The PDK used here is ASAP7 with modified .lib files: the timing, capacitance and power values were changed, while the .lef, .gds and wire RC files are unchanged. All results below are for the modified .lib, and differ from what the original PDK gives.

===== src/rtl/truth_table_scanner_pkg.sv =====
// Shared constants and FSM state type for the 5-input truth table scanner.
package truth_table_scanner_pkg;

    localparam int NUM_VECTORS = 32;
    localparam int VEC_W       = 5;
    localparam int CNT_W       = 6;

    typedef enum logic [1:0] {
        IDLE  = 2'd0,
        DRIVE = 2'd1,
        DONE  = 2'd2
    } state_t;

endpackage


===== src/rtl/truth_table_scanner_dwell_counter.sv =====
// Dwell counter: counts 0..DWELL-1 while enabled and flags the last cycle of each dwell.
module dwell_counter #(
    parameter int DWELL = 4
) (
    input  logic clk,
    input  logic rst,
    input  logic clr,
    input  logic en,
    output logic terminal
);

    logic [7:0] count;

    assign terminal = (count == 8'(DWELL - 1));

    // Wraps back to zero on the terminal cycle so consecutive dwells line up without a gap.
    always_ff @(posedge clk) begin
        if (rst || clr) begin
            count <= '0;
        end else if (en) begin
            count <= terminal ? '0 : count + 8'd1;
        end
    end

endmodule


===== src/rtl/truth_table_scanner.sv =====
// Walks a 5-bit vector through all 32 values, holding each for DWELL cycles and capturing f_in.
module truth_table_scanner
    import truth_table_scanner_pkg::*;
#(
    parameter int DWELL = 4
) (
    input  logic        clk,
    input  logic        rst,
    input  logic        start,
    input  logic        f_in,
    output logic        V,
    output logic        W,
    output logic        X,
    output logic        Y,
    output logic        Z,
    output logic        busy,
    output logic        done,
    output logic [31:0] truth_table,
    output logic [5:0]  ones_count
);

    state_t           state;
    state_t           state_next;
    logic [VEC_W-1:0] vec;
    logic             accept;
    logic             sample;
    logic             last_vec;
    logic             terminal;

    assign accept   = ((state == IDLE) || (state == DONE)) && start;
    assign sample   = (state == DRIVE) && terminal;
    assign last_vec = (vec == VEC_W'(NUM_VECTORS - 1));

    dwell_counter #(
        .DWELL(DWELL)
    ) u_dwell (
        .clk     (clk),
        .rst     (rst),
        .clr     (accept),
        .en      (state == DRIVE),
        .terminal(terminal)
    );

    always_ff @(posedge clk) begin
        if (rst) begin
            state <= IDLE;
        end else begin
            state <= state_next;
        end
    end

    always_comb begin
        state_next = state;
        case (state)
            IDLE, DONE: begin
                if (start) begin
                    state_next = DRIVE;
                end
            end
            DRIVE: begin
                if (sample && last_vec) begin
                    state_next = DONE;
                end
            end
            default: state_next = IDLE;
        endcase
    end

    // Results are cleared on an accepted start so unsampled bits read zero throughout a scan.
    always_ff @(posedge clk) begin
        if (rst) begin
            vec         <= '0;
            truth_table <= '0;
            ones_count  <= '0;
        end else if (accept) begin
            vec         <= '0;
            truth_table <= '0;
            ones_count  <= '0;
        end else if (sample) begin
            truth_table[vec] <= f_in;
            ones_count       <= ones_count + CNT_W'(f_in);
            if (!last_vec) begin
                vec <= vec + VEC_W'(1);
            end
        end
    end

    assign {V, W, X, Y, Z} = vec;
    assign busy            = (state == DRIVE);
    assign done            = (state == DONE);

endmodule

===== config.mk =====
export PLATFORM = asap7
export DESIGN_NAME = truth_table_scanner
export DESIGN_NICKNAME = d
export VERILOG_FILES = /design/src/rtl/truth_table_scanner_pkg.sv /design/src/rtl/truth_table_scanner_dwell_counter.sv /design/src/rtl/truth_table_scanner.sv
export SDC_FILE = /design/constraint.sdc
export NUM_CORES = 1
export LEC_CHECK = 0
export BUFFER_PORTS_ARGS = -buffer_cell BUFx2_ASAP7_75t_R
export CAP_MARGIN = 20
export CORE_AREA = 0.8 0.8 10.9 16.1
export CORNER = WC
export DETAILED_ROUTE_END_ITERATION = 16
export DIE_AREA = 0 0 11.7 16.9
export GPL_TIMING_DRIVEN = 1
export PLACE_DENSITY = 0.61
export REMOVE_ABC_BUFFERS = 1
export SETUP_SLACK_MARGIN = 30.0
export SLEW_MARGIN = 20
export SYNTH_ARGS = -nofsm -noshare
export SYNTH_HDL_FRONTEND = slang
export SYNTH_SLANG_ARGS = --single-unit
export WC_NLDM_LIB_FILES = /design/modified/asap7sc7p5t_AO_RVT_SS_nldm_211120.lib /design/modified/asap7sc7p5t_INVBUF_RVT_SS_nldm_220122.lib /design/modified/asap7sc7p5t_OA_RVT_SS_nldm_211120.lib /design/modified/asap7sc7p5t_SIMPLE_RVT_SS_nldm_211120.lib /design/modified/asap7sc7p5t_SEQ_RVT_SS_nldm_220123.lib

===== constraint.sdc =====
# times in ps, capacitances in fF
create_clock -name clk -period 510 [get_ports clk]
set_input_delay 102 -clock clk [delete_from_list [all_inputs] [get_ports clk]]
set_output_delay 102 -clock clk [all_outputs]
set_load 1 [all_outputs]

===== asap7_excerpts/config.mk =====
# Some lines of asap7/config.mk
# The design's config.mk overrides what is set with ?=.
export DONT_USE_CELLS          = *x1p*_ASAP7* *xp*_ASAP7*
export DONT_USE_CELLS          += SDF* ICG*
export IO_PLACER_H             ?= M4
export IO_PLACER_V             ?= M5
export MIN_ROUTING_LAYER       ?= M2
export MIN_CLK_ROUTING_LAYER   ?= M4
export MAX_ROUTING_LAYER       ?= M7

===== asap7_excerpts/tech.lef =====
# Some lines of asap7/lef/asap7_tech_1x_201209.lef
LAYER M2
  TYPE ROUTING ;
  DIRECTION HORIZONTAL ;
  WIDTH 0.018 ;
  PITCH 0.045 0.036 ;
END M2
LAYER M3
  TYPE ROUTING ;
  DIRECTION VERTICAL ;
  PITCH 0.036 ;
  WIDTH 0.018 ;
END M3
LAYER M4
  TYPE ROUTING ;
  DIRECTION HORIZONTAL ;
  PITCH 0.048 ;
  WIDTH 0.024 ;
END M4
LAYER M5
  TYPE ROUTING ;
  DIRECTION VERTICAL ;
  PITCH 0.048 ;
  WIDTH 0.024 ;
END M5
LAYER M6
  TYPE ROUTING ;
  DIRECTION HORIZONTAL ;
  PITCH 0.064 ;
  WIDTH 0.032 ;
END M6
LAYER M7
  TYPE ROUTING ;
  DIRECTION VERTICAL ;
  PITCH 0.064 ;
  WIDTH 0.032 ;
  TYPE ROUTING ;
  DIRECTION VERTICAL ;
END M7
# Some lines of asap7/lef/asap7sc7p5t_28_R_1x_220121a.lef
SITE asap7sc7p5t
  CLASS CORE ;
  SIZE 0.054 BY 0.270 ;
END asap7sc7p5t

===== asap7_excerpts/setRC.tcl =====
# Some lines of asap7/setRC.tcl
# kohm/um and fF/um, for estimates until the routed wires are extracted.
set_layer_rc -layer M2 -resistance 4.62311E-02 -capacitance 1.84542E-01
set_layer_rc -layer M3 -resistance 3.63251E-02 -capacitance 1.53955E-01
set_layer_rc -layer M4 -resistance 2.03083E-02 -capacitance 1.89434E-01
set_layer_rc -layer M5 -resistance 1.93005E-02 -capacitance 1.71593E-01
set_layer_rc -layer M6 -resistance 1.18619E-02 -capacitance 1.76146E-01
set_layer_rc -layer M7 -resistance 1.25311E-02 -capacitance 1.47030E-01
set_wire_rc -signal -resistance 3.23151E-02 -capacitance 1.73323E-01
set_wire_rc -clock -resistance 5.13971E-02 -capacitance 1.44549E-01

===== asap7_excerpts/modified/cells.lib =====
/* Modified .lib (not the original ASAP7 values) */
/* Excerpt of the modified library that the flow read. It holds, for a selection of cell families,
   the type with the most instances after synthesis (run 1). Some cells of the worst setup path
   after layout (run 1) are included. Delay tables are given for some arcs of that path, cut to the
   rows and columns near its slews and loads. The other tables are samples, cut to their first index
   points. Units and nominal conditions, the same in each file, are given once. Other cells,
   attributes and tables are omitted. */
/* /design/modified/asap7sc7p5t_AO_RVT_SS_nldm_211120.lib (modified) */
library (asap7sc7p5t_AO_RVT_SS_nldm_211120) {
  delay_model : table_lookup;
  capacitive_load_unit (1,ff);
  leakage_power_unit : "1pW";
  time_unit : "1ps";
  voltage_unit : "1V";
  input_threshold_pct_fall : 50;
  input_threshold_pct_rise : 50;
  nom_voltage : 0.63;
  output_threshold_pct_fall : 50;
  output_threshold_pct_rise : 50;
  slew_lower_threshold_pct_fall : 10;
  slew_lower_threshold_pct_rise : 10;
  slew_upper_threshold_pct_fall : 90;
  slew_upper_threshold_pct_rise : 90;
  lu_table_template (delay_template_7x7_x1) {
    variable_1 : input_net_transition;
    variable_2 : total_output_net_capacitance;
  }
  cell (AO21x2_ASAP7_75t_R) {
    area : 0.10206;
    leakage_power () {
      value : 2351.38;
    }
    pin (Y) {
      direction : output;
      function : "(A1 * A2) + (B)";
      max_capacitance : 92.16;
      timing () {
        related_pin : "A1";
        timing_sense : positive_unate;
        timing_type : combinational;
        cell_rise (delay_template_7x7_x1) {
          index_1 ("5, 10");
          index_2 ("1.44, 2.88, 5.76");
          values ( \
            "46.5676, 55.7142, 71.7268", \
            "48.6534, 57.7963, 73.8226" \
          );
        }
      }
    }
    pin (A1) {
      direction : input;
      capacitance : 0.551;
    }
    pin (A2) {
      direction : input;
      capacitance : 0.566764;
    }
    pin (B) {
      direction : input;
      capacitance : 0.567408;
    }
  }
}
/* /design/modified/asap7sc7p5t_INVBUF_RVT_SS_nldm_220122.lib (modified) */
library (asap7sc7p5t_INVBUF_RVT_SS_nldm_211120) {
  lu_table_template (delay_template_7x7_x1) {
    variable_1 : input_net_transition;
    variable_2 : total_output_net_capacitance;
  }
  power_lut_template (power_template_7x7_x1) {
    variable_1 : input_transition_time;
    variable_2 : total_output_net_capacitance;
  }
  cell (BUFx2_ASAP7_75t_R) {
    area : 0.0729;
    leakage_power () {
      value : 1338.99;
    }
    pin (Y) {
      direction : output;
      function : "A";
      max_capacitance : 92.16;
      timing () {
        related_pin : "A";
        timing_sense : positive_unate;
        timing_type : combinational;
        cell_rise (delay_template_7x7_x1) {
          index_1 ("5, 10, 20");
          index_2 ("1.44, 2.88");
          values ( \
            "23.919, 29.1107", \
            "25.7781, 30.9931", \
            "29.2991, 34.467" \
          );
        }
      }
    }
    pin (A) {
      direction : input;
      capacitance : 0.450785;
    }
  }
  cell (INVx1_ASAP7_75t_R) {
    area : 0.04374;
    leakage_power () {
      value : 388.937;
    }
    pin (Y) {
      direction : output;
      function : "!A";
      max_capacitance : 46.08;
      timing () {
        related_pin : "A";
        timing_sense : negative_unate;
        timing_type : combinational;
        cell_rise (delay_template_7x7_x1) {
          index_1 ("5, 10, 20");
          index_2 ("0.72, 1.44");
          values ( \
            "9.53859, 14.0384", \
            "11.2373, 15.7681", \
            "14.6016, 19.2276" \
          );
        }
      }
      internal_power () {
        related_pin : "A";
        rise_power (power_template_7x7_x1) {
          index_1 ("5, 10, 20");
          index_2 ("0.72, 1.44");
          values ( \
            "0.097796, 0.0993057", \
            "0.0950004, 0.0971522", \
            "0.091797, 0.0932848" \
          );
        }
      }
    }
    pin (A) {
      direction : input;
      capacitance : 0.607704;
    }
  }
}
/* /design/modified/asap7sc7p5t_OA_RVT_SS_nldm_211120.lib (modified) */
library (asap7sc7p5t_OA_RVT_SS_nldm_211120) {
  lu_table_template (delay_template_7x7_x1) {
    variable_1 : input_net_transition;
    variable_2 : total_output_net_capacitance;
  }
  cell (OA21x2_ASAP7_75t_R) {
    area : 0.10206;
    leakage_power () {
      value : 1447.49;
    }
    pin (Y) {
      direction : output;
      function : "(A1 * B) + (A2 * B)";
      max_capacitance : 92.16;
      timing () {
        related_pin : "A1";
        timing_sense : positive_unate;
        timing_type : combinational;
        cell_rise (delay_template_7x7_x1) {
          index_1 ("20, 40, 80");
          index_2 ("1.44, 2.88, 5.76");
          values ( \
            "50.6602, 58.987, 73.5859", \
            "60.0798, 68.3774, 82.8645", \
            "75.0453, 83.504, 98.2218" \
          );
        }
      }
    }
    pin (A1) {
      direction : input;
      capacitance : 0.548915;
    }
    pin (A2) {
      direction : input;
      capacitance : 0.580929;
    }
    pin (B) {
      direction : input;
      capacitance : 0.568821;
    }
  }
}
/* /design/modified/asap7sc7p5t_SIMPLE_RVT_SS_nldm_211120.lib (modified) */
library (asap7sc7p5t_SIMPLE_RVT_SS_nldm_211120) {
  lu_table_template (delay_template_7x7_x1) {
    variable_1 : input_net_transition;
    variable_2 : total_output_net_capacitance;
  }
  power_lut_template (power_template_7x7_x1) {
    variable_1 : input_transition_time;
    variable_2 : total_output_net_capacitance;
  }
  cell (AND2x2_ASAP7_75t_R) {
    area : 0.08748;
    leakage_power () {
      value : 1693.85;
    }
    pin (Y) {
      direction : output;
      function : "(A * B)";
      max_capacitance : 92.16;
      internal_power () {
        related_pin : "B";
        rise_power (power_template_7x7_x1) {
          index_1 ("5, 10");
          index_2 ("1.44, 2.88");
          values ( \
            "0.0958051, 0.0999796", \
            "0.0946335, 0.0985313" \
          );
        }
      }
    }
    pin (A) {
      direction : input;
      capacitance : 0.357997;
    }
    pin (B) {
      direction : input;
      capacitance : 0.39231;
    }
  }
  cell (AND3x1_ASAP7_75t_R) {
    area : 0.08748;
    pin (Y) {
      direction : output;
      function : "(A * B * C)";
      max_capacitance : 46.08;
      timing () {
        related_pin : "B";
        timing_sense : positive_unate;
        timing_type : combinational;
        cell_rise (delay_template_7x7_x1) {
          index_1 ("40, 80, 160");
          index_2 ("0.72, 1.44");
          values ( \
            "66.0643, 75.2375", \
            "78.0654, 87.6259", \
            "95.9675, 105.872" \
          );
        }
      }
    }
    pin (A) {
      direction : input;
      capacitance : 0.438934;
    }
    pin (B) {
      direction : input;
      capacitance : 0.408906;
    }
    pin (C) {
      direction : input;
      capacitance : 0.408274;
    }
  }
  cell (AND5x1_ASAP7_75t_R) {
    area : 0.11664;
    pin (Y) {
      direction : output;
      function : "(A * B * C * D * E)";
      max_capacitance : 368.64;
      timing () {
        related_pin : "E";
        timing_sense : positive_unate;
        timing_type : combinational;
        cell_rise (delay_template_7x7_x1) {
          index_1 ("40, 80");
          index_2 ("5.76, 11.52");
          values ( \
            "154.038, 213.376", \
            "162.613, 221.968" \
          );
        }
      }
    }
    pin (A) {
      direction : input;
      capacitance : 0.384819;
    }
    pin (B) {
      direction : input;
      capacitance : 0.346469;
    }
    pin (C) {
      direction : input;
      capacitance : 0.34541;
    }
    pin (D) {
      direction : input;
      capacitance : 0.345179;
    }
    pin (E) {
      direction : input;
      capacitance : 0.375595;
    }
  }
  cell (NAND2x1_ASAP7_75t_R) {
    area : 0.08748;
    leakage_power () {
      value : 917.91;
    }
    pin (Y) {
      direction : output;
      function : "(!A) + (!B)";
      max_capacitance : 46.08;
      timing () {
        related_pin : "A";
        timing_sense : negative_unate;
        timing_type : combinational;
        cell_rise (delay_template_7x7_x1) {
          index_1 ("5, 10");
          index_2 ("0.72, 1.44, 2.88");
          values ( \
            "21.5876, 28.4327, 41.8345", \
            "23.9588, 30.8627, 44.3201" \
          );
        }
      }
    }
    pin (A) {
      direction : input;
      capacitance : 0.943397;
    }
    pin (B) {
      direction : input;
      capacitance : 0.942933;
    }
  }
  cell (NOR2x1_ASAP7_75t_R) {
    area : 0.08748;
    leakage_power () {
      value : 919.72;
    }
    pin (Y) {
      direction : output;
      function : "(!A * !B)";
      max_capacitance : 46.08;
    }
    pin (A) {
      direction : input;
      capacitance : 0.705154;
    }
    pin (B) {
      direction : input;
      capacitance : 0.716741;
    }
  }
  cell (NOR2x2_ASAP7_75t_R) {
    area : 0.1458;
    pin (Y) {
      direction : output;
      function : "(!A * !B)";
      max_capacitance : 92.16;
      timing () {
        related_pin : "B";
        timing_sense : negative_unate;
        timing_type : combinational;
        cell_rise (delay_template_7x7_x1) {
          index_1 ("40, 80, 160");
          index_2 ("1.44, 2.88, 5.76");
          values ( \
            "35.0552, 45.7598, 62.7749", \
            "43.3678, 57.7691, 80.6247", \
            "52.4982, 72.0986, 102.818" \
          );
        }
      }
    }
    pin (A) {
      direction : input;
      capacitance : 1.3576;
    }
    pin (B) {
      direction : input;
      capacitance : 1.44541;
    }
  }
  cell (OR3x1_ASAP7_75t_R) {
    area : 0.08748;
    leakage_power () {
      value : 672.974;
    }
    pin (Y) {
      direction : output;
      function : "(A) + (B) + (C)";
      max_capacitance : 46.08;
      timing () {
        related_pin : "A";
        timing_sense : positive_unate;
        timing_type : combinational;
        cell_rise (delay_template_7x7_x1) {
          index_1 ("5, 10");
          index_2 ("0.72, 1.44");
          values ( \
            "16.9407, 21.2324", \
            "18.4765, 22.7893" \
          );
        }
      }
    }
    pin (A) {
      direction : input;
      capacitance : 0.433851;
    }
    pin (B) {
      direction : input;
      capacitance : 0.403613;
    }
    pin (C) {
      direction : input;
      capacitance : 0.404025;
    }
  }
  cell (XOR2x2_ASAP7_75t_R) {
    area : 0.16038;
    leakage_power () {
      value : 2106.58;
    }
    pin (Y) {
      direction : output;
      function : "(A * !B) + (!A * B)";
      max_capacitance : 92.16;
      timing () {
        related_pin : "A";
        timing_sense : positive_unate;
        timing_type : combinational;
        when : "!B";
        cell_rise (delay_template_7x7_x1) {
          index_1 ("5, 10");
          index_2 ("1.44, 2.88, 5.76");
          values ( \
            "54.1023, 64.1023, 81.3322", \
            "56.4879, 66.4665, 83.6842" \
          );
        }
      }
    }
    pin (A) {
      direction : input;
      capacitance : 0.754057;
    }
    pin (B) {
      direction : input;
      capacitance : 0.802029;
    }
  }
}
/* /design/modified/asap7sc7p5t_SEQ_RVT_SS_nldm_220123.lib (modified) */
library (asap7sc7p5t_SEQ_RVT_SS_nldm_220123) {
  lu_table_template (delay_template_7x7) {
    variable_1 : input_net_transition;
    variable_2 : total_output_net_capacitance;
  }
  power_lut_template (passive_power_template_7x1) {
    variable_1 : input_transition_time;
  }
  cell (DFFHQNx1_ASAP7_75t_R) {
    area : 0.2916;
    leakage_power () {
      value : 2455.63;
    }
    pin (QN) {
      direction : output;
      function : "IQN";
      max_capacitance : 46.08;
    }
    pin (CLK) {
      direction : input;
      capacitance : 0.401974;
      internal_power () {
        when : "(!D * !QN)";
        fall_power (passive_power_template_7x1) {
          index_1 ("5, 10, 20");
          values ( \
            "0.320424, 0.318931, 0.316022" \
          );
        }
      }
    }
    pin (D) {
      direction : input;
      capacitance : 0.472253;
    }
    ff (IQN,IQNN) {
      clocked_on : "CLK";
      next_state : "!D";
    }
  }
  cell (DFFHQNx2_ASAP7_75t_R) {
    area : 0.30618;
    pin (QN) {
      direction : output;
      function : "IQN";
      max_capacitance : 92.16;
      timing () {
        related_pin : "CLK";
        timing_sense : non_unate;
        timing_type : rising_edge;
        cell_fall (delay_template_7x7) {
          index_1 ("40, 80");
          index_2 ("2.88, 5.76");
          values ( \
            "125.833, 142.836", \
            "138.108, 155.11" \
          );
        }
      }
    }
    pin (CLK) {
      direction : input;
      capacitance : 0.403353;
    }
    pin (D) {
      direction : input;
      capacitance : 0.472572;
    }
    ff (IQN,IQNN) {
      clocked_on : "CLK";
      next_state : "!D";
    }
  }
}

Results with the modified .lib:
# The excerpt's cells in the synthesized netlist (run 1)
# cell n area_um2
set synth_cells_by_type {}
lappend synth_cells_by_type {DFFHQNx1 53 15.455}
lappend synth_cells_by_type {INVx1 45 1.968}
lappend synth_cells_by_type {AND2x2 31 2.712}
lappend synth_cells_by_type {AND3x1 26 2.274}
lappend synth_cells_by_type {BUFx2 26 1.895}
lappend synth_cells_by_type {OR3x1 22 1.925}
lappend synth_cells_by_type {AND5x1 20 2.333}
lappend synth_cells_by_type {AO21x2 17 1.735}
lappend synth_cells_by_type {OA21x2 12 1.225}
lappend synth_cells_by_type {NOR2x1 6 0.525}
lappend synth_cells_by_type {NAND2x1 5 0.437}
lappend synth_cells_by_type {XOR2x2 2 0.321}
lappend synth_cells_by_type {NOR2x2 2 0.292}
lappend synth_cells_by_type {{other types (24)} 102 11.693}
lappend synth_cells_by_type {{all cells} 369 44.790}

# Cell delays on the worst setup path of the routed design (run 1)
# Loads are pin plus wire capacitance. Wire resistance can move a delay away from a plain table lookup.
dict set report layout_launch {
  kind {flip-flop to flip-flop}
  launch_clock_arrival_ps 82.0
}
# cell pins edges input_wire_delay_ps in_slew_ps load_cap_fF arc_delay_ps out_arrival_ps
set layout_arcs {}
lappend layout_arcs {DFFHQNx2 CLK->QN rise->fall 0.0 42.0 5.75 142.8 224.8}
lappend layout_arcs {NOR2x2 B->Y fall->rise 1.2 75.0 1.64 44.3 270.2}
lappend layout_arcs {AND5x1 E->Y rise->rise 0.1 57.6 3.31 132.4 402.8}
lappend layout_arcs {AND3x1 B->Y rise->rise 0.2 97.5 0.68 81.4 484.4}
lappend layout_arcs {OA21x2 A1->Y rise->rise 0.1 33.4 0.63 52.3 536.8}
dict set report layout_capture {
  arrival_ps 536.8
  t_required_ps 569.6
  slack_ps 32.8
}

Results with the modified .lib:
==> qor.yml, run 1 <==
outcome:
  outcome: "finished clean"
yosys:
  synthFlopType: "DFFHQNx1"
  yosysSeqAreaShare_pct: 34.5
  synth_seq_cells: 53
  syn_inst: 369
  avgSynthCellArea_um2: 0.121
  synth-warning-count: 1
  synth-async-reset-ratio_pct: 0
  ys_types: 37
  syn_area_um2: 44.8
worst_hold_path:
  whs_endpoint: "state[1]"
  min_path_type: "primary input to flop"
  hold_path.startpoint: "rst"
  min_path_cells: 2
global_routing:
  grt_usage_pct: 6.40
  m4_usage_pct: 1.59
  overflow: 0
  grt_max_degree: 51
  grt_pass1_vias: 3381
  busiest_layer: "M3"
  grt_pass1_wl_mm: 1.62
  m2_usage_pct: 11.6
  m3_usage_pct: 14.7
clock_tree:
  cts_buffers: 5
  clk_latency_ps: 83
  root_buffer: "BUFx4"
  ctsHoldBuffers: 0
  clk_path_buf_depth: 2
  cts_tree: "done"
  clock-sinks: 53
  htreeDepth: 2
  cts.reportedPaths.clkPinSlew_ps: 42
pwr:
  switching_power_w: 0.0000369
  swShare_pct: 27.8
  seqPwrFrac_pct: 52.0
  power_leakage_nw: 609
  p_clk_share_pct: 41.3
  pwr_density_cell_mw_per_mm2: 2440
  fin_total_pwr_w: 0.000133
  ir_worst_vdd_v: 0.000784
  internal-power_w: 0.0000953
  combPwrFrac_pct: 6.7
worst_setup_path:
  rr_startpoint: "vec[1]"
  critPathCaptureType: "flop"
  path_class: "flop to flop"
  rrSetupSlack_ps: 33
  cp.required_ps: 570
  critPathLaunchType: "flop"
  r2r-end: "truth_table[19]"
  crit_path_max_fanout: 7
  crit_arrival_ps: 537
  worstRegToRegCells: 4
routing:
  drc_errors: 0
  drt-total-wl_mm: 1.08
  wl_m3_um: 591
  firstDrtPassIters: 4
  avgRoutedWirePerCell_um: 1.97
  vias: 3614
  wl_m4_um: 67
  route.antenna.remaining_nets: 0
  vias_per_cell: 6.57
  drtIter0Drc: 66
  wirelength_m2_um: 370
finish:
  antenna_cells: 0
  layout.cells.non_filler: 550
  drive_above_1_share_pct: 45.2
  postLayoutCoreUtil_pct: 35.8
  fin_nets: 441
  multiInputGateArea_um2: 24.6
  fillerInstances: 752
  stdcell_area_um2: 54.3
  layout.area.seq_um2: 15.5
  areaGrowthSynthToFinish_pct: 21.2
floorplan:
  die_h_um: 16.9
  initial_core_util_pct: 29.5
  ios: 49
  die_area_um2: 198
  core_area_um2: 152
  fp-row-count: 56
  die_w_um: 11.7
timing:
  worstMarginPinSlew_ps: 203
  final.setup_skew_ps: 6.15
  fin_crit_sh_pct: 93.6
  fmax_mhz: 2100
  setup_viol: 0
  setup_slack_ps: 32.8
  finalHoldViolCount: 0
  rsz0062_at_grt: "yes"
  relSlewSlack_pct: 36.5
  fin_crit_ps: 477
  final_max_slew_viol_count: 0
placed_design:
  dpl_worst_slack_ps: 16.9
  dp_hpwl_um: 778
  port_buffers: 48
  routabilityCongestion: 0.601
  placed_area_um2: 50.9
  dp_cells: 523
run:
  maxCapViolations: 0
==> worst max path at each step <==
stage / to / start / depth (start not counted) / slack [ps]
final: truth_table[19] / vec[1] / 4 / 33
after global routing: ones_count[4] / u_dwell.count[2] / 5 / 19
after CTS: truth_table[18] / u_dwell.count[2] / 5 / 24
after detailed placement: truth_table[15] / u_dwell.count[7] / 4 / 17
after global placement: truth_table[3] / u_dwell.count[1] / 5 / 19
after floorplan: truth_table[9] / state[0] / 4 / -290
==> cell type report <==
class | count | share of cell area, %
multi-input cells | 235 | 45.3
repair buffers | 95 | 14.2
clock buffers | 6 | 1.75
flip-flops and latches | 53 | 28.5
well taps | 112 | 6.02
inverters | 47 | 3.84
clock inverters | 2 | 0.295
==> registers in the layout, summed over array words and instances, names as in the netlist <==
register,flops
state,2
u_dwell.count,8
vec,5
truth_table,32
ones_count,6
==> cells in the final DEF (no fill, tap or decap), types with 2 or more instances in the layout <==
cell       n
OR3x1     22
AND5x1    19
INVx1     45
NOR2x1     6
NAND2x1    5
AOI21x1   11
DFFHQNx2   3
BUFx5      2
XOR2x2     2
AND4x2     7
OAI21x1    4
INVx2      3
DFFHQNx1  50
AO21x1     9
AO21x2    17
BUFx2     48
OR5x1     16
AND3x1    26
AND2x4     3
AND2x2    29
AND4x1    16
OR2x2      3
OA211x2    7
OR4x1      8
NOR2x2     2
BUFx4      5
AND2x6     2
OA21x2    12
BUFx3     44
==> logic make-up (layout without fill, tap and decap cells) <==
family	count (synthesis)	count (layout)	share of synthesized area (%)
compound gates	64	64	15.8
flops	53	53	34.5
xor+xnor	2	2	0.716
buf+inv	83	150	12.0
simple gates	167	169	37.0
==> what timing repair did <==
| action | in CTS | in global routing |
|---|---|---|
| cloned | 0 | 3 |
| gates resized for setup | 4 | 10 |
| endpoints found under the setup margin | 33 | 28 |
| setup buffers | 5 | 11 |
| hold endpoints to repair | 0 | 0 |
| pin swaps | 0 | 8 |
==> layer usage <==
layer,up-vias,share of wire [%]
M7,-,0
M6,0,0
M5,0,4.8
M4,51,6.2
M3,181,55
M2,1921,34
M1,1461,-
==> synth_stat cells (7+ instances only) <==
cell | number | area [um^2]
AND3x1 | 26 | 2.27
OA21x2 | 12 | 1.22
AND2x2 | 31 | 2.71
AO21x2 | 17 | 1.74
OR3x1 | 22 | 1.92
INVx1 | 45 | 1.97
AO21x1 | 9 | 0.787
AND4x1 | 17 | 1.74
OR5x1 | 16 | 1.87
AOI21x1 | 11 | 1.28
AND5x1 | 20 | 2.33
DFFHQNx1 | 53 | 15.5
BUFx2 | 26 | 1.90
OR4x1 | 8 | 0.816
OA211x2 | 7 | 0.816
==> power by group through the flow <==
stage,logic [W],registers (W),clock network [W]
after floorplan,0.00000427,0.0000726,0
after global placement,0.00000848,0.0000721,0
after detailed placement,0.00000861,0.0000721,0
after CTS,0.00000875,0.0000690,0.0000560
after global routing,0.00000942,0.0000691,0.0000592
final,0.00000888,0.0000690,0.0000548
==> worst max-delay path, cell delays in order (launching register included) <==
cell	delay (ps)
DFFHQNx2	143
NOR2x2	44
AND5x1	132
AND3x1	81
OA21x2	52
==> per-stage QoR <==
step	hold slack (ps)	TNS, ps
floorplan	95.2	-7852
global placement	122	0
detailed placement	125	0
CTS	38.6	0
global route	37.0	0
finish	41.1	0
Note: power is estimated with default switching activity, not from simulation.
==> run 2: changes to the inputs <==
--- a/config.mk
+++ b/config.mk
@@ -12,7 +12,7 @@
 export DETAILED_ROUTE_END_ITERATION = 16
 export DIE_AREA = 0 0 11.7 16.9
 export GPL_TIMING_DRIVEN = 1
-export PLACE_DENSITY = 0.61
+export PLACE_DENSITY = 0.6
 export REMOVE_ABC_BUFFERS = 1
 export SETUP_SLACK_MARGIN = 30.0
 export SLEW_MARGIN = 20
==> constraint.sdc (replaced) <==
# times in ps, capacitances in fF
create_clock -name clk -period 498 [get_ports clk]
set_input_delay 99.6 -clock clk [delete_from_list [all_inputs] [get_ports clk]]
set_output_delay 99.6 -clock clk [all_outputs]
set_load 1 [all_outputs]
Results with the modified .lib:
==> run 2 against run 1 <==
Flip-flop and latch count did not move. Maximum frequency rose by 1.1%. Register-to-register slack got worse by 7 ps. Clock-buffer cell count did not move. Total power rose by 2.1%. Via count rose by 2.4%. Combinational power rose by 14%. Sequential share of layout area fell by 0.93 points. Clock skew rose by 0.85 ps. Non-clock buffer count rose by 5.
==> qor.yml, run 2 (same netlist as run 1, synthesis figures left out) <==
global_routing:
  grt_pass1_wl_mm: 1.67
  grt_max_degree: 51
  m3_usage_pct: 15.1
  grt_pass1_vias: 3460
  busiest_layer: "M3"
  m2_usage_pct: 12.0
  overflow: 0
  m4_usage_pct: 1.63
  grt_usage_pct: 6.56
finish:
  antenna_cells: 0
  multiInputGateArea_um2: 25.6
  fillerInstances: 767
  drive_above_1_share_pct: 46.7
  fin_nets: 448
  final_cell_mix: "DFFHQNx1, BUFx2, INVx1, BUFx3, AND2x2"
  final_common_cell: "DFFHQNx1"
  layout.cells.non_filler: 557
  largest_reg_flops: 32
  top_register: "truth_table"
  areaGrowthSynthToFinish_pct: 24.9
  layout.area.seq_um2: 15.5
  postLayoutCoreUtil_pct: 36.8
  largest_registers: "truth_table (32), u_dwell.count (8), ones_count (6)"
worst_setup_path:
  rrSetupSlack_ps: 26
  max_stage_delay_ps: 102
  cpMostUsedCell: "BUFx3"
  worstRegToRegCells: 6
  path_class: "flop to flop"
  critPathLaunchType: "flop"
  crit_slowest_cell: "DFFHQNx1"
  crit_path_max_fanout: 8
  cp.required_ps: 556
  rr_startpoint: "u_dwell.count[2]"
  r2r-end: "ones_count[3]"
  critPathCaptureType: "flop"
  crit_arrival_ps: 530
  cp_cell_sequence: "AND4x2 -> BUFx3 -> AND2x6 -> BUFx3 -> AO31x2 -> AND3x1"
pwr:
  internal-power_w: 0.0000977
  combPwrFrac_pct: 7.4
  pwr_density_cell_mw_per_mm2: 2420
  fin_total_pwr_w: 0.000136
  p_clk_share_pct: 40.3
  seqPwrFrac_pct: 52.3
  power_leakage_nw: 625
  ir_worst_vdd_v: 0.00119
  switching_power_w: 0.0000373
  swShare_pct: 27.5
worst_hold_path:
  min_path_cells: 2
  whs_endpoint: "state[1]"
  hold_path.startpoint: "rst"
  min_path_type: "primary input to flop"
timing:
  final_max_slew_viol_count: 0
  worstMarginPinSlew_ps: 122
  rsz0062_at_grt: "yes"
  fin_crit_sh_pct: 94.8
  final.setup_skew_ps: 7.00
  worst_hold_slack_ps: 38.4
  finalHoldViolCount: 0
  tns_ps: 0
  relSlewSlack_pct: 61.8
  fin_crit_ps: 472
  fmax_mhz: 2120
  setup_viol: 0
floorplan:
  die_h_um: 16.9
  ios: 49
  die_area_um2: 198
  die_w_um: 11.7
  core_area_um2: 152
  initial_core_util_pct: 29.5
  fp-row-count: 56
placed_design:
  dp_cells: 525
  dp_hpwl_um: 778
  port_buffers: 48
  routabilityCongestion: 0.589
routing:
  vias_per_cell: 6.65
  drt-total-wl_mm: 1.10
  drtIter0Drc: 83
  firstDrtPassIters: 4
  avgRoutedWirePerCell_um: 1.98
  drc_errors: 0
  vias: 3702
  route.antenna.remaining_nets: 0
clock_tree:
  clock-sinks: 53
  cts_tree: "done"
  htreeDepth: 2
  root_buffer: "BUFx4"
  cts_buffers: 5
  cts.reportedPaths.clkPinSlew_ps: 41
  clk_path_buf_depth: 2
  ctsHoldBuffers: 0
  clk_latency_ps: 85
outcome:
  outcome: "finished clean"
run:
  maxCapViolations: 0
run 2: metal layers:
metal | up-vias | wire length (um)
M6 | 0 | 0
M3 | 225 | 606
M7 | - | 0
M2 | 1942 | 363
M4 | 58 | 77
M5 | 0 | 56
M1 | 1477 | -
run 2: timing repair:
item | CTS | global route
gates cloned | 3 | 1
resized for setup | 5 | 10
setup endpoints to repair | 39 | 37
pin swaps | 1 | 8
setup buffers | 8 | 12
run 2: power by group through the flow:
stage	clock network [W]	logic (W)	registers [W]
finish	0.0000546	0.0000101	0.0000709
global route	0.0000581	0.0000106	0.0000709
CTS	0.0000555	0.00000841	0.0000710
detailed placement	0	0.00000827	0.0000739
global placement	0	0.00000818	0.0000739
floorplan	0	0.00000437	0.0000744
run 2: worst max-delay path by stage:
stage | end | startpoint | depth (start not counted) | slack (ps)
floorplan | truth_table[9] | state[0] | 4 | -302
global placement | truth_table[20] | state[0] | 4 | 0.3
detailed placement | truth_table[18] | state[0] | 4 | -8
CTS | truth_table[17] | u_dwell.count[2] | 5 | 11
global route | ones_count[3] | u_dwell.count[2] | 6 | 11
finish | ones_count[3] | u_dwell.count[2] | 6 | 26
run 2: critical path: cells and delay by family, from the launching register on:
family / cells / cell delay, ps
AND/OR/NAND/NOR: 3 / 216
AO/OA/AOI/OAI: 1 / 49
buffers and inverters: 2 / 78
flip-flops: 1 / 102
run 2: layout make-up:
type / instances / area share, %
multi-input combinational: 237 / 45.8
tap: 112 / 5.84
clock buffer: 6 / 1.69
sequential: 53 / 27.6
timing repair buffer: 100 / 15.1
inverter: 47 / 3.75
clock inverter: 2 / 0.208
run 2: through the flow:
stage | worst slack (ps) | instance area, um^2
after CTS | 10.7 | 53.6
after global routing | 11.1 | 56.0
after detailed placement | -8.49 | 51.1
after global placement | 0.296 | 51.1
after floorplan | -302 | 41.5
final | 25.8 | 56.0
==> run 3: changes to the inputs <==
--- a/config.mk
+++ b/config.mk
@@ -13,6 +13,7 @@
 export DIE_AREA = 0 0 11.7 16.9
 export GPL_TIMING_DRIVEN = 1
 export PLACE_DENSITY = 0.6
+export RECOVER_POWER = 100
 export REMOVE_ABC_BUFFERS = 1
 export SETUP_SLACK_MARGIN = 30.0
 export SLEW_MARGIN = 20
==> constraint.sdc (replaced) <==
# times in ps, capacitances in fF
create_clock -name clk -period 498 [get_ports clk]
set_input_delay 99.6 -clock clk [delete_from_list [all_inputs] [get_ports clk]]
set_output_delay 99.6 -clock clk [all_outputs]
set_load 10 [all_outputs]
Results with the modified .lib:
==> run 3 against run 2 <==
Die area is the same. Sequential power is essentially flat. Sequential share of layout area shrank 1.0 points. Worst setup slack lost 15 ps. Final area grew 3.9%. Total power grew 0.91%. First-iteration DRC count grew 9.6%. Clock power is essentially flat. Final cell count grew 2.9%. Global-route usage grew 0.075 points. Largest cell class unchanged.
==> qor.yml, run 3 (same netlist as run 1, synthesis figures left out) <==
outcome:
  outcome: "finished clean"
finish:
  multiInputGateArea_um2: 26.7
  largest_registers: "truth_table (32), u_dwell.count (8), ones_count (6)"
  final_cell_mix: "BUFx2, DFFHQNx1, BUFx3"
  fin_nets: 464
  top_register: "truth_table"
  final_common_cell: "BUFx2"
  layout.area.seq_um2: 15.5
  layout.cells.non_filler: 573
  areaGrowthSynthToFinish_pct: 29.8
  largest_reg_flops: 32
  drive_above_1_share_pct: 49.7
  antenna_cells: 0
  fillerInstances: 770
clock_tree:
  ctsHoldBuffers: 0
  clock-sinks: 53
  root_buffer: "BUFx4"
  cts_tree: "done"
  cts_buffers: 5
  cts.reportedPaths.clkPinSlew_ps: 41
  clk_path_buf_depth: 2
  htreeDepth: 2
  clk_latency_ps: 84
worst_hold_path:
  min_path_type: "primary input to flop"
  whs_endpoint: "state[1]"
  hold_path.startpoint: "rst"
  min_path_cells: 2
routing:
  vias_per_cell: 6.65
  drc_errors: 0
  drt-total-wl_mm: 1.14
  firstDrtPassIters: 4
  route.antenna.remaining_nets: 0
  wl_m3_um: 640
  drtIter0Drc: 91
  wl_m4_um: 82
  wirelength_m2_um: 361
  vias: 3810
  avgRoutedWirePerCell_um: 1.99
timing:
  relSlewSlack_pct: 63.1
  finalHoldViolCount: 0
  tns_ps: 0
  setup_viol: 0
  final_max_slew_viol_count: 0
  worst_hold_slack_ps: 38.4
  fin_crit_ps: 487
  fmax_mhz: 2050
  final.setup_skew_ps: 6.53
  setup_slack_ps: 11.2
  worstMarginPinSlew_ps: 118
  fin_crit_sh_pct: 97.8
  rsz0062_at_grt: "yes"
worst_setup_path:
  rr_startpoint: "vec[1]"
  cp.required_ps: 562
  rrSetupSlack_ps: 11
  crit_arrival_ps: 551
  critPathCaptureType: "flop"
  path_class: "flop to flop"
  r2r-end: "truth_table[15]"
  critPathLaunchType: "flop"
  worstRegToRegCells: 4
  crit_path_max_fanout: 5
placed_design:
  port_buffers: 48
  dp_hpwl_um: 778
  dpl_worst_slack_ps: -8.49
  dp_cells: 525
  routabilityCongestion: 0.589
pwr:
  swShare_pct: 27.9
  internal-power_w: 0.0000980
  switching_power_w: 0.0000382
  pwr_density_cell_mw_per_mm2: 2350
  ir_worst_vdd_v: 0.00119
  power_leakage_nw: 660
  combPwrFrac_pct: 8.4
  seqPwrFrac_pct: 51.9
  p_clk_share_pct: 39.7
floorplan:
  die_area_um2: 198
  die_w_um: 11.7
  die_h_um: 16.9
  fp-row-count: 56
  ios: 49
  core_area_um2: 152
  initial_core_util_pct: 29.5
global_routing:
  grt_max_degree: 51
  grt_usage_pct: 6.64
  grt_pass1_wl_mm: 1.69
  overflow: 0
  grt_pass1_vias: 3516
run:
  maxCapViolations: 0
-- run 3: final cells by class --
| class | instances | share of cell area, % |
|---|---|---|
| repair buffers | 115 | 16.4 |
| inverters | 47 | 3.61 |
| flip-flops and latches | 53 | 26.6 |
| clock inverters | 2 | 0.201 |
| multi-input cells | 238 | 45.9 |
| clock buffers | 6 | 1.63 |
| well taps | 112 | 5.62 |
-- run 3: power groups by stage --
stage | combinational, W | sequential [W] | clock (W)
2_1_floorplan | 0.00000517 | 0.0000744 | 0
3_3_place_gp | 0.00000899 | 0.0000739 | 0
3_5_place_dp | 0.00000908 | 0.0000739 | 0
4_1_cts | 0.00000998 | 0.0000709 | 0.0000555
5_1_grt | 0.0000120 | 0.0000710 | 0.0000580
6_report | 0.0000115 | 0.0000710 | 0.0000543
-- run 3: worst max-delay path by stage --
stage                            to  depth (start not counted)             start  slack, ps
detailed placement  truth_table[18]                          4          state[0]         -8
floorplan            truth_table[9]                          4          state[0]       -302
finish              truth_table[15]                          4            vec[1]         11
CTS                 truth_table[15]                          5  u_dwell.count[5]         19
global placement    truth_table[20]                          4          state[0]        0.3
global route         truth_table[8]                          6  u_dwell.count[2]          5
-- run 3: layer usage --
layer | global-route usage, % | up-vias | share of wire [%]
M1 | - | 1510 | -
M3 | 15.6 | 218 | 56
M2 | 12.1 | 2024 | 32
M4 | 1.59 | 56 | 7.2
M5 | 2.53 | 2 | 4.7
M6 | 0 | 0 | 0
M7 | 0 | - | 0
-- run 3: through the flow --
stage,total power [W],instance area [um^2],utilization [%]
finish,0.000137,58.2,38.3
global placement,0.0000829,51.1,33.7
CTS,0.000136,55.1,36.3
detailed placement,0.0000830,51.1,33.7
global route,0.000141,58.2,38.3
floorplan,0.0000795,41.5,-
-- run 3: worst max-delay path: stages, from the launching register on --
cell      delay [ps]
DFFHQNx1         128
NOR2x2            65
AND5x1           121
AND4x2            99
OA21x2            55
-- run 3: repair_timing --
action | 4_1_cts | 5_1_grt
endpoints found under the hold margin | 0 | 0
pin swaps | 7 | 17
gates resized for setup | 11 | 28
endpoints found under the setup margin | 39 | 44
setup buffers | 19 | 14
cloned | 4 | 3
